===== src/rtl/insn_fetch_unit.sv =====
// Fetch stage sitting between the PC and a 1-cycle-latency instruction memory.
// It issues sequential reads, pairs each returned word with its address and
// queues the pair in a small valid/ready FIFO for decode. Redirects flush
// everything queued or in flight. Halt stops new reads but lets the queue drain.
//
// Ports:
//   clk, rst_n    clock and asynchronous active-low reset
//   imem_ra       memory read address (registered PC)
//   imem_rd       memory read data, valid one cycle after imem_ra is sampled
//   halt          stop issuing new reads
//   redirect_vld  load PC from redirect_pc and flush
//   redirect_pc   redirect target
//   out_vld       FIFO head holds an instruction
//   out_rdy       decode accepts the head entry
//   out_insn      instruction word at the FIFO head
//   out_pc        address out_insn was fetched from
module insn_fetch_unit #(
  parameter int unsigned ADDR_W     = 8,
  parameter int unsigned DATA_W     = 16,
  parameter int unsigned RESET_PC   = 0,
  parameter int unsigned LAST_ADDR  = 254,
  parameter int unsigned FIFO_DEPTH = 2
) (
  input  logic              clk,
  input  logic              rst_n,
  output logic [ADDR_W-1:0] imem_ra,
  input  logic [DATA_W-1:0] imem_rd,
  input  logic              halt,
  input  logic              redirect_vld,
  input  logic [ADDR_W-1:0] redirect_pc,
  output logic              out_vld,
  input  logic              out_rdy,
  output logic [DATA_W-1:0] out_insn,
  output logic [ADDR_W-1:0] out_pc
);

  localparam int unsigned PtrW = (FIFO_DEPTH > 1) ? $clog2(FIFO_DEPTH) : 1;
  localparam int unsigned CntW = $clog2(FIFO_DEPTH + 1);
  localparam int unsigned OccW = CntW + 1;

  localparam logic [ADDR_W-1:0] ResetPc  = ADDR_W'(RESET_PC);
  localparam logic [ADDR_W-1:0] LastAddr = ADDR_W'(LAST_ADDR);
  localparam logic [PtrW-1:0]   PtrMax   = PtrW'(FIFO_DEPTH - 1);
  localparam logic [CntW-1:0]   CntMax   = CntW'(FIFO_DEPTH);

  logic [ADDR_W-1:0] pc_q, pc_d;
  logic              inflight_q, inflight_d;
  logic [ADDR_W-1:0] inflight_pc_q, inflight_pc_d;
  logic [PtrW-1:0]   head_q, head_d;
  logic [PtrW-1:0]   tail_q, tail_d;
  logic [CntW-1:0]   count_q, count_d;

  logic [DATA_W-1:0] insn_q [FIFO_DEPTH];
  logic [ADDR_W-1:0] epc_q  [FIFO_DEPTH];

  logic              pop;
  logic              push;
  logic              issue;
  logic [OccW-1:0]   occ;

  function automatic logic [PtrW-1:0] ptr_inc(input logic [PtrW-1:0] p);
    return (p == PtrMax) ? '0 : p + 1'b1;
  endfunction

  assign imem_ra  = pc_q;
  assign out_vld  = (count_q != '0);
  assign out_insn = insn_q[head_q];
  assign out_pc   = epc_q[head_q];

  assign pop  = out_vld && out_rdy;
  // A redirect kills the word returning this cycle, so it is never captured.
  assign push = inflight_q && !redirect_vld;

  // Credits: entries held plus the read in flight, less the slot freed by a
  // pop this cycle. Pop implies count >= 1, so this never underflows.
  assign occ   = OccW'(count_q) + OccW'(inflight_q) - OccW'(pop);
  assign issue = !halt && !redirect_vld && (occ < OccW'(CntMax));

  always_comb begin
    pc_d          = pc_q;
    inflight_d    = 1'b0;
    inflight_pc_d = inflight_pc_q;
    head_d        = head_q;
    tail_d        = tail_q;
    count_d       = count_q;

    if (redirect_vld) begin
      pc_d    = redirect_pc;
      head_d  = '0;
      tail_d  = '0;
      count_d = '0;
    end else begin
      if (issue) begin
        inflight_d    = 1'b1;
        inflight_pc_d = pc_q;
        pc_d          = (pc_q == LastAddr) ? '0 : pc_q + 1'b1;
      end
      if (push) begin
        tail_d = ptr_inc(tail_q);
      end
      if (pop) begin
        head_d = ptr_inc(head_q);
      end
      if (push && !pop) begin
        count_d = count_q + 1'b1;
      end else if (pop && !push) begin
        count_d = count_q - 1'b1;
      end
    end
  end

  always_ff @(posedge clk or negedge rst_n) begin
    if (!rst_n) begin
      pc_q          <= ResetPc;
      inflight_q    <= 1'b0;
      inflight_pc_q <= '0;
      head_q        <= '0;
      tail_q        <= '0;
      count_q       <= '0;
    end else begin
      pc_q          <= pc_d;
      inflight_q    <= inflight_d;
      inflight_pc_q <= inflight_pc_d;
      head_q        <= head_d;
      tail_q        <= tail_d;
      count_q       <= count_d;
    end
  end

  always_ff @(posedge clk or negedge rst_n) begin
    if (!rst_n) begin
      for (int i = 0; i < int'(FIFO_DEPTH); i++) begin
        insn_q[i] <= '0;
        epc_q[i]  <= '0;
      end
    end else if (push) begin
      insn_q[tail_q] <= imem_rd;
      epc_q[tail_q]  <= inflight_pc_q;
    end
  end

  // The credit rule must make a push into a full FIFO impossible.
  a_no_overflow: assert property (@(posedge clk) disable iff (!rst_n)
    !(push && !pop && (count_q == CntMax)));

endmodule


===== config.mk =====
export PLATFORM = asap7
export DESIGN_NAME = insn_fetch_unit
export DESIGN_NICKNAME = d
export VERILOG_FILES = /design/src/rtl/insn_fetch_unit.sv
export SDC_FILE = /design/constraint.sdc
export NUM_CORES = 1
export LEC_CHECK = 0
export BUFFER_PORTS_ARGS = -buffer_cell BUFx4_ASAP7_75t_R
export CAP_MARGIN = 20
export CORE_MARGIN = 1
export CORE_UTILIZATION = 55
export CORNER = TC
export CTS_BUF_LIST = BUFx8_ASAP7_75t_R
export CTS_CLUSTER_DIAMETER = 50
export DETAILED_ROUTE_END_ITERATION = 12
export HOLD_SLACK_MARGIN = 10.0
export PLACE_DENSITY = 0.79
export SETUP_SLACK_MARGIN = 5.0
export SLEW_MARGIN = 20
export SYNTH_ARGS = -nofsm -noshare
export SYNTH_HDL_FRONTEND = slang
export SYNTH_SLANG_ARGS = --single-unit

===== constraint.sdc =====
# times in ps, capacitances in fF
create_clock -name clk -period 485 [get_ports clk]
set_input_delay 48.5 -clock clk [delete_from_list [all_inputs] [get_ports clk]]
set_output_delay 48.5 -clock clk [all_outputs]
set_load 3 [all_outputs]

* Word-level counts from Yosys, hierarchy flattened
Index checks and enable logic that the tools add are counted.
** Operators by class
- Add/subtract/negate cells :: 7
- Order comparisons :: 4
- Eq/ne operators :: 1
- Muxes and demuxes :: 26
- Bitwise logic cells :: 3
- Reduce and logical (&&, ||, !) cells :: 17
** Operators by type and width (count)
- 2-to-1 mux 16 bit :: 4
- 2-to-1 mux 8 bit :: 7
- bitwise mux 32 bit :: 1
- bitwise mux 16 bit :: 1
- demux 16 bit (select 1 bit) :: 1
- adder 8 x 1 -> 8 bit (second input constant) :: 1
- demux 8 bit (select 1 bit) :: 1
- equality test 8 bit (second input constant) :: 1
- 2-to-1 mux 1 bit :: 8
- nonzero test 2 bit :: 4
- logical AND 1 bit :: 7
- 2-to-1 mux 2 bit :: 3
- >= comparator 2 bit (second input constant) :: 2
- logical NOT 1 bit :: 4
- NOT 1 -> 2 bit :: 2
- adder 2 x 1 -> 3 bit :: 1
- less-than comparator 3 x 2 -> 1 bit (second input constant) :: 1
- nonzero test 3 bit :: 1
- subtractor 3 x 1 -> 3 bit :: 1
- adder 1 bit (second input constant) :: 2
- adder 2 x 1 -> 2 bit (second input constant) :: 1
- less-than comparator 2 x 1 -> 1 bit (second input constant) :: 1
- AND reduction 2 bit :: 1
- subtractor 2 x 1 -> 2 bit (second input constant) :: 1
- NOT 1 bit :: 1
** Storage, ports and cells
- Register bits after elaboration :: 69
- Input port bits :: 29
- Output and inout bits :: 33

* Logic depth before layout (Yosys ltp)
Gate-level depths: netlist of the first run.
- Word-level depth :: 7
- Depth in mapped cells :: 6

* Least setup slack after synthesis of the first run
OpenSTA, ideal clock, no wires.
- Path type :: register -> register
- From :: register count_q[0]
- To :: register inflight_pc_q[3]
- Arrival time :: 250.3 ps
- Required time :: 466.1 ps
- Slack :: 215.8 ps
- Cell stages (with the launch flop) :: 6
- Buffers on the path :: 1
- Clock period less this slack :: 269.2 ps
- Path through :: DFFASRHQNx1 > OA21x2 > AO21x1 > NAND2x1 > BUFx2 > OA21x2
** On the way
- Word-level cells in the longest chain between the ends :: 6
** Ends and longest elaborated chain
- start, declared :: line 51 : logic [CntW-1:0] count_q, count_d;
- start signal, assigned :: line 126 : count_q <= count_d;
- branches (longest 2 deep; another with adder 2 x 1 -> 3 bit)
- subtractor 3 x 1 -> 3 bit (*) :: line 76 : assign occ = OccW'(count_q) + OccW'(inflight_q) - OccW'(pop);
- less-than comparator 3 x 2 -> 1 bit (*) :: line 77 : assign issue = !halt && !redirect_vld && (occ < OccW'(CntMax));
- logical AND 1 bit (*) :: line 77
- AND reduction 2 bit (no line) (*)
- end signal, assigned :: line 123 : inflight_pc_q <= inflight_pc_d;
- end, declared :: line 48 : logic [ADDR_W-1:0] inflight_pc_q, inflight_pc_d;
Every way passes the cells marked *.
A chain may end at the register's enable or synchronous reset.

* Final worst setup path of the first run
- From :: register head_q
- To :: output out_pc[3]
** On the way
- Word-level cells in the longest chain between the ends :: 4
** Ends and longest elaborated chain
- start, declared :: line 49 : logic [PtrW-1:0] head_q, head_d;
- start signal, assigned :: line 117 : head_q <= '0;
- start signal, assigned :: line 124 : head_q <= head_d;
- NOT 1 -> 2 bit (implied by the code) :: line 68 : assign out_pc = epc_q[head_q];
- 2-to-1 mux 8 bit (implied by the code) (3 in a row) :: line 68
- end, declared :: line 34 : output logic [ADDR_W-1:0] out_pc
Every way passes these cells. The select of a mux whose other input is x is not followed.

==> results of run 1 <==
-- layer usage --
layer  wire (um)  global-route usage  share of wire
M4            90             0.02510           0.11
M3           409              0.1582           0.48
M6             0                   0              0
M7             0                   0              0
M5            46             0.04142          0.054
M2           309              0.1855           0.36
-- state kept, by name, indices dropped and copies added, names as in the netlist --
name,flops
imem_ra,8
epc_q,16
head_q,1
count_q,2
insn_q,32
inflight_q,1
inflight_pc_q,8
tail_q,1
-- kinds of logic (layout without fill, tap and decap cells) --
| logic type | Yosys count | after routing | share of synthesized area |
|---|---|---|---|
| compound gates | 108 | 108 | 0.2155 |
| xor+xnor | 2 | 2 | 0.006423 |
| simple gates | 106 | 106 | 0.1877 |
| other cells | 1 | 69 | 0.0008759 |
| buf+inv | 60 | 123 | 0.06569 |
| flops | 69 | 69 | 0.5238 |
-- per-stage QoR --
step                        util  cell area (um^2)  power, mW  std cells
after global routing      0.7192             62.39     0.5618        545
after global placement    0.6904             59.89     0.4044        527
after CTS                 0.7158             62.10     0.5452        543
final                     0.7192             62.39     0.5433        545
after detailed placement  0.6904             59.89     0.4072        527
after floorplan                -             52.91     0.3564        414
-- power by group --
part           switching [mW]  total, mW  internal [mW]
Combinational          0.0786      0.179          0.101
Sequential             0.0261      0.224          0.198
Clock                  0.0649      0.140         0.0746
Total                   0.170      0.543          0.374
-- final cells by class --
type,instances,share of cell area
clock buffer,10,0.02804
clock inverter,6,0.007245
inverter,42,0.03015
multi-input combinational,216,0.3279
sequential,69,0.4193
tap,68,0.03178
tie,69,0.04838
timing repair buffer,65,0.1073
-- critical path, stage by stage, from the launching register on --
cell,delay [ps]
DFFASRHQNx1,78
BUFx3,67
NAND2x1,36
OA21x2,27
BUFx4,27
-- synthesized netlist by cell type (3+ instances only) --
cell / n / area share
DFFASRHQNx1: 69 / 0.52
OA21x2: 44 / 0.090
NAND2x1: 43 / 0.075
AO21x1: 42 / 0.074
INVx1: 40 / 0.035
AND2x2: 27 / 0.047
NOR2x1: 18 / 0.032
BUFx2: 16 / 0.023
AOI21x1: 10 / 0.023
OR3x1: 6 / 0.011
AND3x1: 5 / 0.0088
AO32x1: 5 / 0.012
AO21x2: 3 / 0.0061
-- path summary, 6_finish.rpt --
path,startpoint,end,slack [ps],cells past startpoint
max,head_q,out_pc[3],131,4
min,rst_n,imem_ra[7],22,1
max reg2reg,count_q[0],imem_ra[2],179,6
min reg2reg,epc_q[9],epc_q[9],59,1
max in group asynchronous,rst_n,insn_q[2],417,1
min in group clk,imem_rd[4],insn_q[4],24,2
==> results.md, run 1 <==
- The run finished with clean final reports.
- The top achievable clock speed is 2.828 GHz.
- The Yosys warning count is 1.
- The number of global-route vias before repair was 3272.
- Once detail routing completed, the nets flagged for antenna violations numbered 0.
- The worst setup path is captured at an output port.
- The number of antenna cells inserted is 0.
- Global routing finished with a remaining overflow of 0.
- Max-cap violations in this run came to 0.
- For the worst setup path, the data arrival time is 305 ps.
- For this run, the detailed router's first-pass iteration total came to 3.
- After floorplanning, the core was sized to cover 86.75 um^2.
- The final clock skew is 2.588 ps.
- The category of the worst setup path launch point is a register.
- The number of hold violations in the final report is 0.
- The largest net degree at the start of global routing is 70.
- The combined flip-flop and latch cell area is 26.16 um^2.
- TritonCTS built the clock tree.
- The die extent in y is 11.53 um.
- The area growth from synthesis to final layout is 24.93%.
- The all-layer global routing usage is 0.08278.
- The total I/O pin count is 62.
- The clock transition at the registers of the reported paths is 15 ps.
- The share of post-route cells with drive strength above 1 is 0.3396.
- The global-route wire length before repair is 1.443 mm.
- For this design the ratio of total power to cell area is 8708 nW/um^2.
- Leaving out fill and tap cells, the most frequent cells in the layout are DFFASRHQNx1 (69), TIEHIx1 (69), BUFx4 (61).
- The transition time of the tightest slew-check pin is 172.3 ps.
- The data required time of the worst path is 437 ps.
- In the finished design, the share of the clock period the worst path needs comes to 0.7290.
- The number of gates resized after CTS was 0.
- For this run, design rule violations remaining after detail routing come to 0.
- The path type of the worst setup path is register to output port.
- The worst pin sits at a relative slew slack of 0.4616.
- The summed instance area of the synthesized netlist is 49.94 um^2.
- The worst supply voltage drop on vdd is 0.002699 V.
- The number of max-slew violations in the final report is 0.
- Synthesis produced a netlist whose cell count is 346.
- In the final layout, the multi-input gates occupy 20.46 um^2.
- The HPWL after detailed placement is 598 um.
- The mean number of vias per cell is 6.261.
- The average cell area after synthesis is 0.1443 um^2.
- Across all setup checks in the final design, the least slack found is 131.4 ps.
- The commonest register cell after synthesis is DFFASRHQNx1.
- Buffers inserted to repair hold after CTS numbered 0.
- Routability-driven placement finished with a final weighted congestion of 0.5177.
- Setup repair after global routing left no endpoint under its margin.
- The detailed router finished its first iteration with 82 violations.
- The clock insertion delay at the later pin of the skew report is 53 ps.
- For this block, the via count after detailed routing is 3412.
- After routing, the total negative slack on setup checks comes to 0 ps.
- The net total in the final layout is 501.
- Setup violations remaining at the end of the flow were counted as 0.
- Fill cells in the final layout number 478.
- The die is 11.53 um wide.
- After layout, the minimum clock period comes to 353.6 ps.
- The number of different library cells in the post-synthesis netlist is 28.
- The die area is 132.9 um^2.
- The post-synthesis sequential area ratio is 0.5238.
- The starting density of the core is 0.5756.
- The flip-flop and latch count after synthesis is 69.
- Clock tree synthesis found a total of 69 sinks.
- The post-CTS setup repair buffer count is 0.
- Across all hold checks on the routed design, the worst slack comes to 21.81 ps.
- The maximum fanout along the worst path is 46.
- The H-tree generated during clock tree synthesis spans 3 levels.
- After detailed routing, the average wire length per cell comes to 1.572 um.
- The post-synthesis async set-or-reset flop share is 1.000.
- Buffers inserted during clock tree synthesis total 9.
- The analysis attributes to cell leakage a power of 42.85 nW.
- The count of buffers added on input and output ports is 61.
- Row generation in the floorplan step produced 34 rows.
- The worst-case setup slack after placement is 162.1 ps.
- The path type of the worst min-delay path is input port to asynchronous set/reset pin.
- After detailed routing, the total wire length is 857 um.
- The buffer cell driving the clock tree root is BUFx8.
- The longest clock path from root to sink contains 2 buffers.
No activity file was read; power rests on OpenSTA's default activity.
==> inputs of run 2 (changes only) <==
clock period = 360 ps   (was 485 ps; I/O delays follow)
==> run 2 against run 1 <==
Against the previous run: via count rose by 0.38%; critical path type is now register to register; sequential share of layout area fell by 0.41 points; clock-buffer cell count did not move; clock skew rose by 1.4 ps; hold slack got worse by 15 ps; setup slack got worse by 55 ps; design area rose by 0.98%; global-route usage rose by 0.14 points; critical endpoint is now imem_ra[7]; flip-flop and latch count did not move; first-iteration DRC count rose by 73%; combinational power rose by 36%.
==> results.md, run 2 (synthesis gave the netlist of run 1 again) <==
- The flow ran to the end, and the final reports show no timing, DRC or antenna violations.
- Overall power consumption after layout is estimated at 0.7256 mW.
- Tracing the worst setup path back leads to its startpoint at imem_ra[4].
- In the global route stage, M4 resource usage came out at 0.03258.
- The floorplan step defined a core boundary enclosing 86.75 um^2.
- The largest registers in the layout are insn_q: 32 flops, epc_q: 16 flops.
- The library cell contributing the largest single delay on the critical path is DFFASRHQNx1.
- The starting density of the core is 0.5756.
- The post-CTS setup repair buffer count is 0.
- In this run the critical register-to-register path is captured at imem_ra[7].
- Setup repair after global routing left no endpoint under its margin.
- The area occupied by multi-input gates is 20.46 um^2.
- The final route contains 3425 vias.
- The mean number of vias per cell is 6.182.
- TritonCTS built the clock tree.
- STA classifies the critical path startpoint as a register.
- The clock insertion delay at the later pin of the skew report is 53 ps.
- IR analysis of the VDD net gives a maximum drop of 0.003942 V.
- The final clock skew is 3.951 ps.
- The relative slew slack is 0.4679.
- In the final layout, the share of cells above drive strength 1 is 0.3519.
- The path type of the worst setup path is register to register.
- CTS saw 69 sinks.
- The global-route track usage on M3 is 0.1627.
- In this run the number of H-tree levels came out at 3.
- The number of global-route vias before repair is 3324.
- Input and output buffers added on the ports amount to 61.
- The leakage power of the design is 43.38 nW.
- The total detailed-routing wirelength is 866 um.
- Of the total power, registers draw 0.416.
- The number of buffer and inverter instances along the worst setup path is 0.
- The number of max-slew violations in the final report is 0.
- The arrival time of the worst setup path is 331 ps.
- Entering global routing, the biggest net connects 70 pins.
- Data on the critical path is required at its endpoint by 407 ps.
- The register with the most flip-flops in the final layout is insn_q.
- The placement row count is 34.
- The final total negative setup slack is 0 ps.
- The filler cells instantiated in the layout total 477.
- The kind of cell with the highest combined delay along the critical path is simple AND/OR/NAND/NOR gates.
- The part of the total power dissipated in combinational logic is 0.337.
- The setup check on the worst reg-to-reg path leaves a slack of 76 ps.
- Of the total power, the share spent switching nets is 0.3073.
- The placer congestion estimate is 0.5238.
- The number of hold violations in the final report was 0.
- Walking the worst path, the cells encountered are OR4x1 > OR5x1 > AND3x1 > AO32x1 > AO21x2.
- The number of buffers added by the clock tree synthesis step is 9.
- Measured along the x axis, the die boundary spans 11.53 um.
- The combined flip-flop and latch cell area is 26.16 um^2.
- Measured on the finished design, the core utilization comes to 0.7262.
- For the pin with the worst max-slew slack, the measured transition is 170.3 ps.
- The area growth from synthesis to final layout is 26.16%.
- The number of gates resized after cts is 0.
- Counting tap cells, the placed design contains a total of 530 instances.
- The number of max-capacitance violations reported is 0.
- Buffers inserted to repair hold after CTS numbered 0.
- The detailed placement HPWL is 613.6 um.
- The critical path's largest stage delay is 73 ps.
- Clock-pin slew was measured on the worst setup and hold paths at 15 ps.
- The repair_antennas step left the layout with diodes totalling 0.
- Along the worst path, the maximum fanout reaches 10.
- The buffer cell driving the clock tree root is BUFx8.
- The first global-routing pass estimated 1.475 mm of wire.
- The highest-utilization routing layer at the global route stage is M2.
- In the global route stage, M2 resource usage came out at 0.1870.
- The iteration count of the initial detailed-routing pass is 4.
- The worst-case reg-to-reg path depth is 5.
- The total I/O pin count is 62.
- The finished layout holds 554 standard cells, fillers aside.
- The internal portion of total power is 0.5026 mW.
- In the finished design, the share of the clock period the worst path needs comes to 0.7890.
- The floorplan step defined a die boundary enclosing 132.9 um^2.
- The die extent in y is 11.53 um.
- The flip-flop count of the largest register after layout is 32.
- Counting along the longest clock path gives a buffer depth of 2.
- The top achievable clock speed is 3.521 GHz.
- The final number of setup-violating endpoints is 0.
- Power spread over the standard cell area amounts to 11520 nW/um^2.
- The startpoint identified for the worst register-to-register timing path is imem_ra[4].
- The count of nets left with antenna violations after detail routing is 0.
- Of the total power, the clock network draws 0.248.
- STA classifies the critical path endpoint as a register.
- The path type of the worst min-delay path is input port to asynchronous set/reset pin.
- The net total in the final layout is 511.
- The average wire per standard cell is 1.563 um.
- In the layout the commonest cells are DFFASRHQNx1 (69), TIEHIx1 (69), BUFx4 (61).
- The violation count after the first detailed-route iteration is 142.
- After detailed routing, the number of remaining DRC violations is 0.
- The post-route minimum period is 284.0 ps.
- Across every metal layer, demand over resource in global routing totals 0.08418.
- The switching power of the nets is 0.2230 mW.
- Global routing finished with a remaining overflow of 0.
-- run 2: changes by cell type in the layout (fill, tap and decap cells not counted) --
cell / delta
BUFx2: +9
INVx3: -1
INVx2: +2
BUFx3: +1
INVx4: -2
-- run 2: how the worst max path moves through the flow --
stage,to,slack [ps],cells past startpoint
final,imem_ra[7],76,5
after global routing,out_pc[6],67,4
after CTS,imem_ra[7],76,5
after detailed placement,imem_ra[1],76,5
after global placement,imem_ra[1],80,5
after floorplan,inflight_pc_q[3],91,5
-- run 2: stage by stage --
| stage | setup slack, ps | instance area, um^2 | hold WS, ps |
|---|---|---|---|
| CTS | 76.31 | 62.34 | 10.89 |
| detailed placement | 76.36 | 60.27 | 59.01 |
| floorplan | 90.75 | 52.91 | 14.84 |
| global placement | 80.34 | 60.27 | 58.49 |
| global route | 66.96 | 63.00 | 10.23 |
| finish | 75.97 | 63.00 | 6.973 |
-- run 2: worst reg2reg max path, stage by stage (launching register included) --
cell and delay [ps]:
DFFASRHQNx1 73, OR4x1 50, OR5x1 52, AND3x1 39
AO32x1 39, AO21x2 26
-- run 2: final cells by class --
type	instances	area share
Clock buffer	10	0.02777
Clock inverter	5	0.005091
Inverter	42	0.02985
Multi-Input combinational cell	216	0.3247
Sequential cell	69	0.4152
Tap cell	68	0.03147
Tie cell	69	0.04791
Timing Repair Buffer	75	0.1180
-- run 2: routing by layer --
layer / vias up / routed length, um
M7: - / 0
M6: 0 / 0
M5: 0 / 48
M4: 52 / 97
M3: 211 / 412
M2: 1837 / 307
M1: 1325 / -
-- run 2: power groups by stage --
stage | Sequential [mW] | Combinational [mW] | Clock (mW)
3_3_place_gp | 0.305 | 0.240 | 0
5_1_grt | 0.305 | 0.257 | 0.187
3_5_place_dp | 0.306 | 0.243 | 0
2_1_floorplan | 0.302 | 0.178 | 0
4_1_cts | 0.302 | 0.244 | 0.180
6_report | 0.302 | 0.244 | 0.180
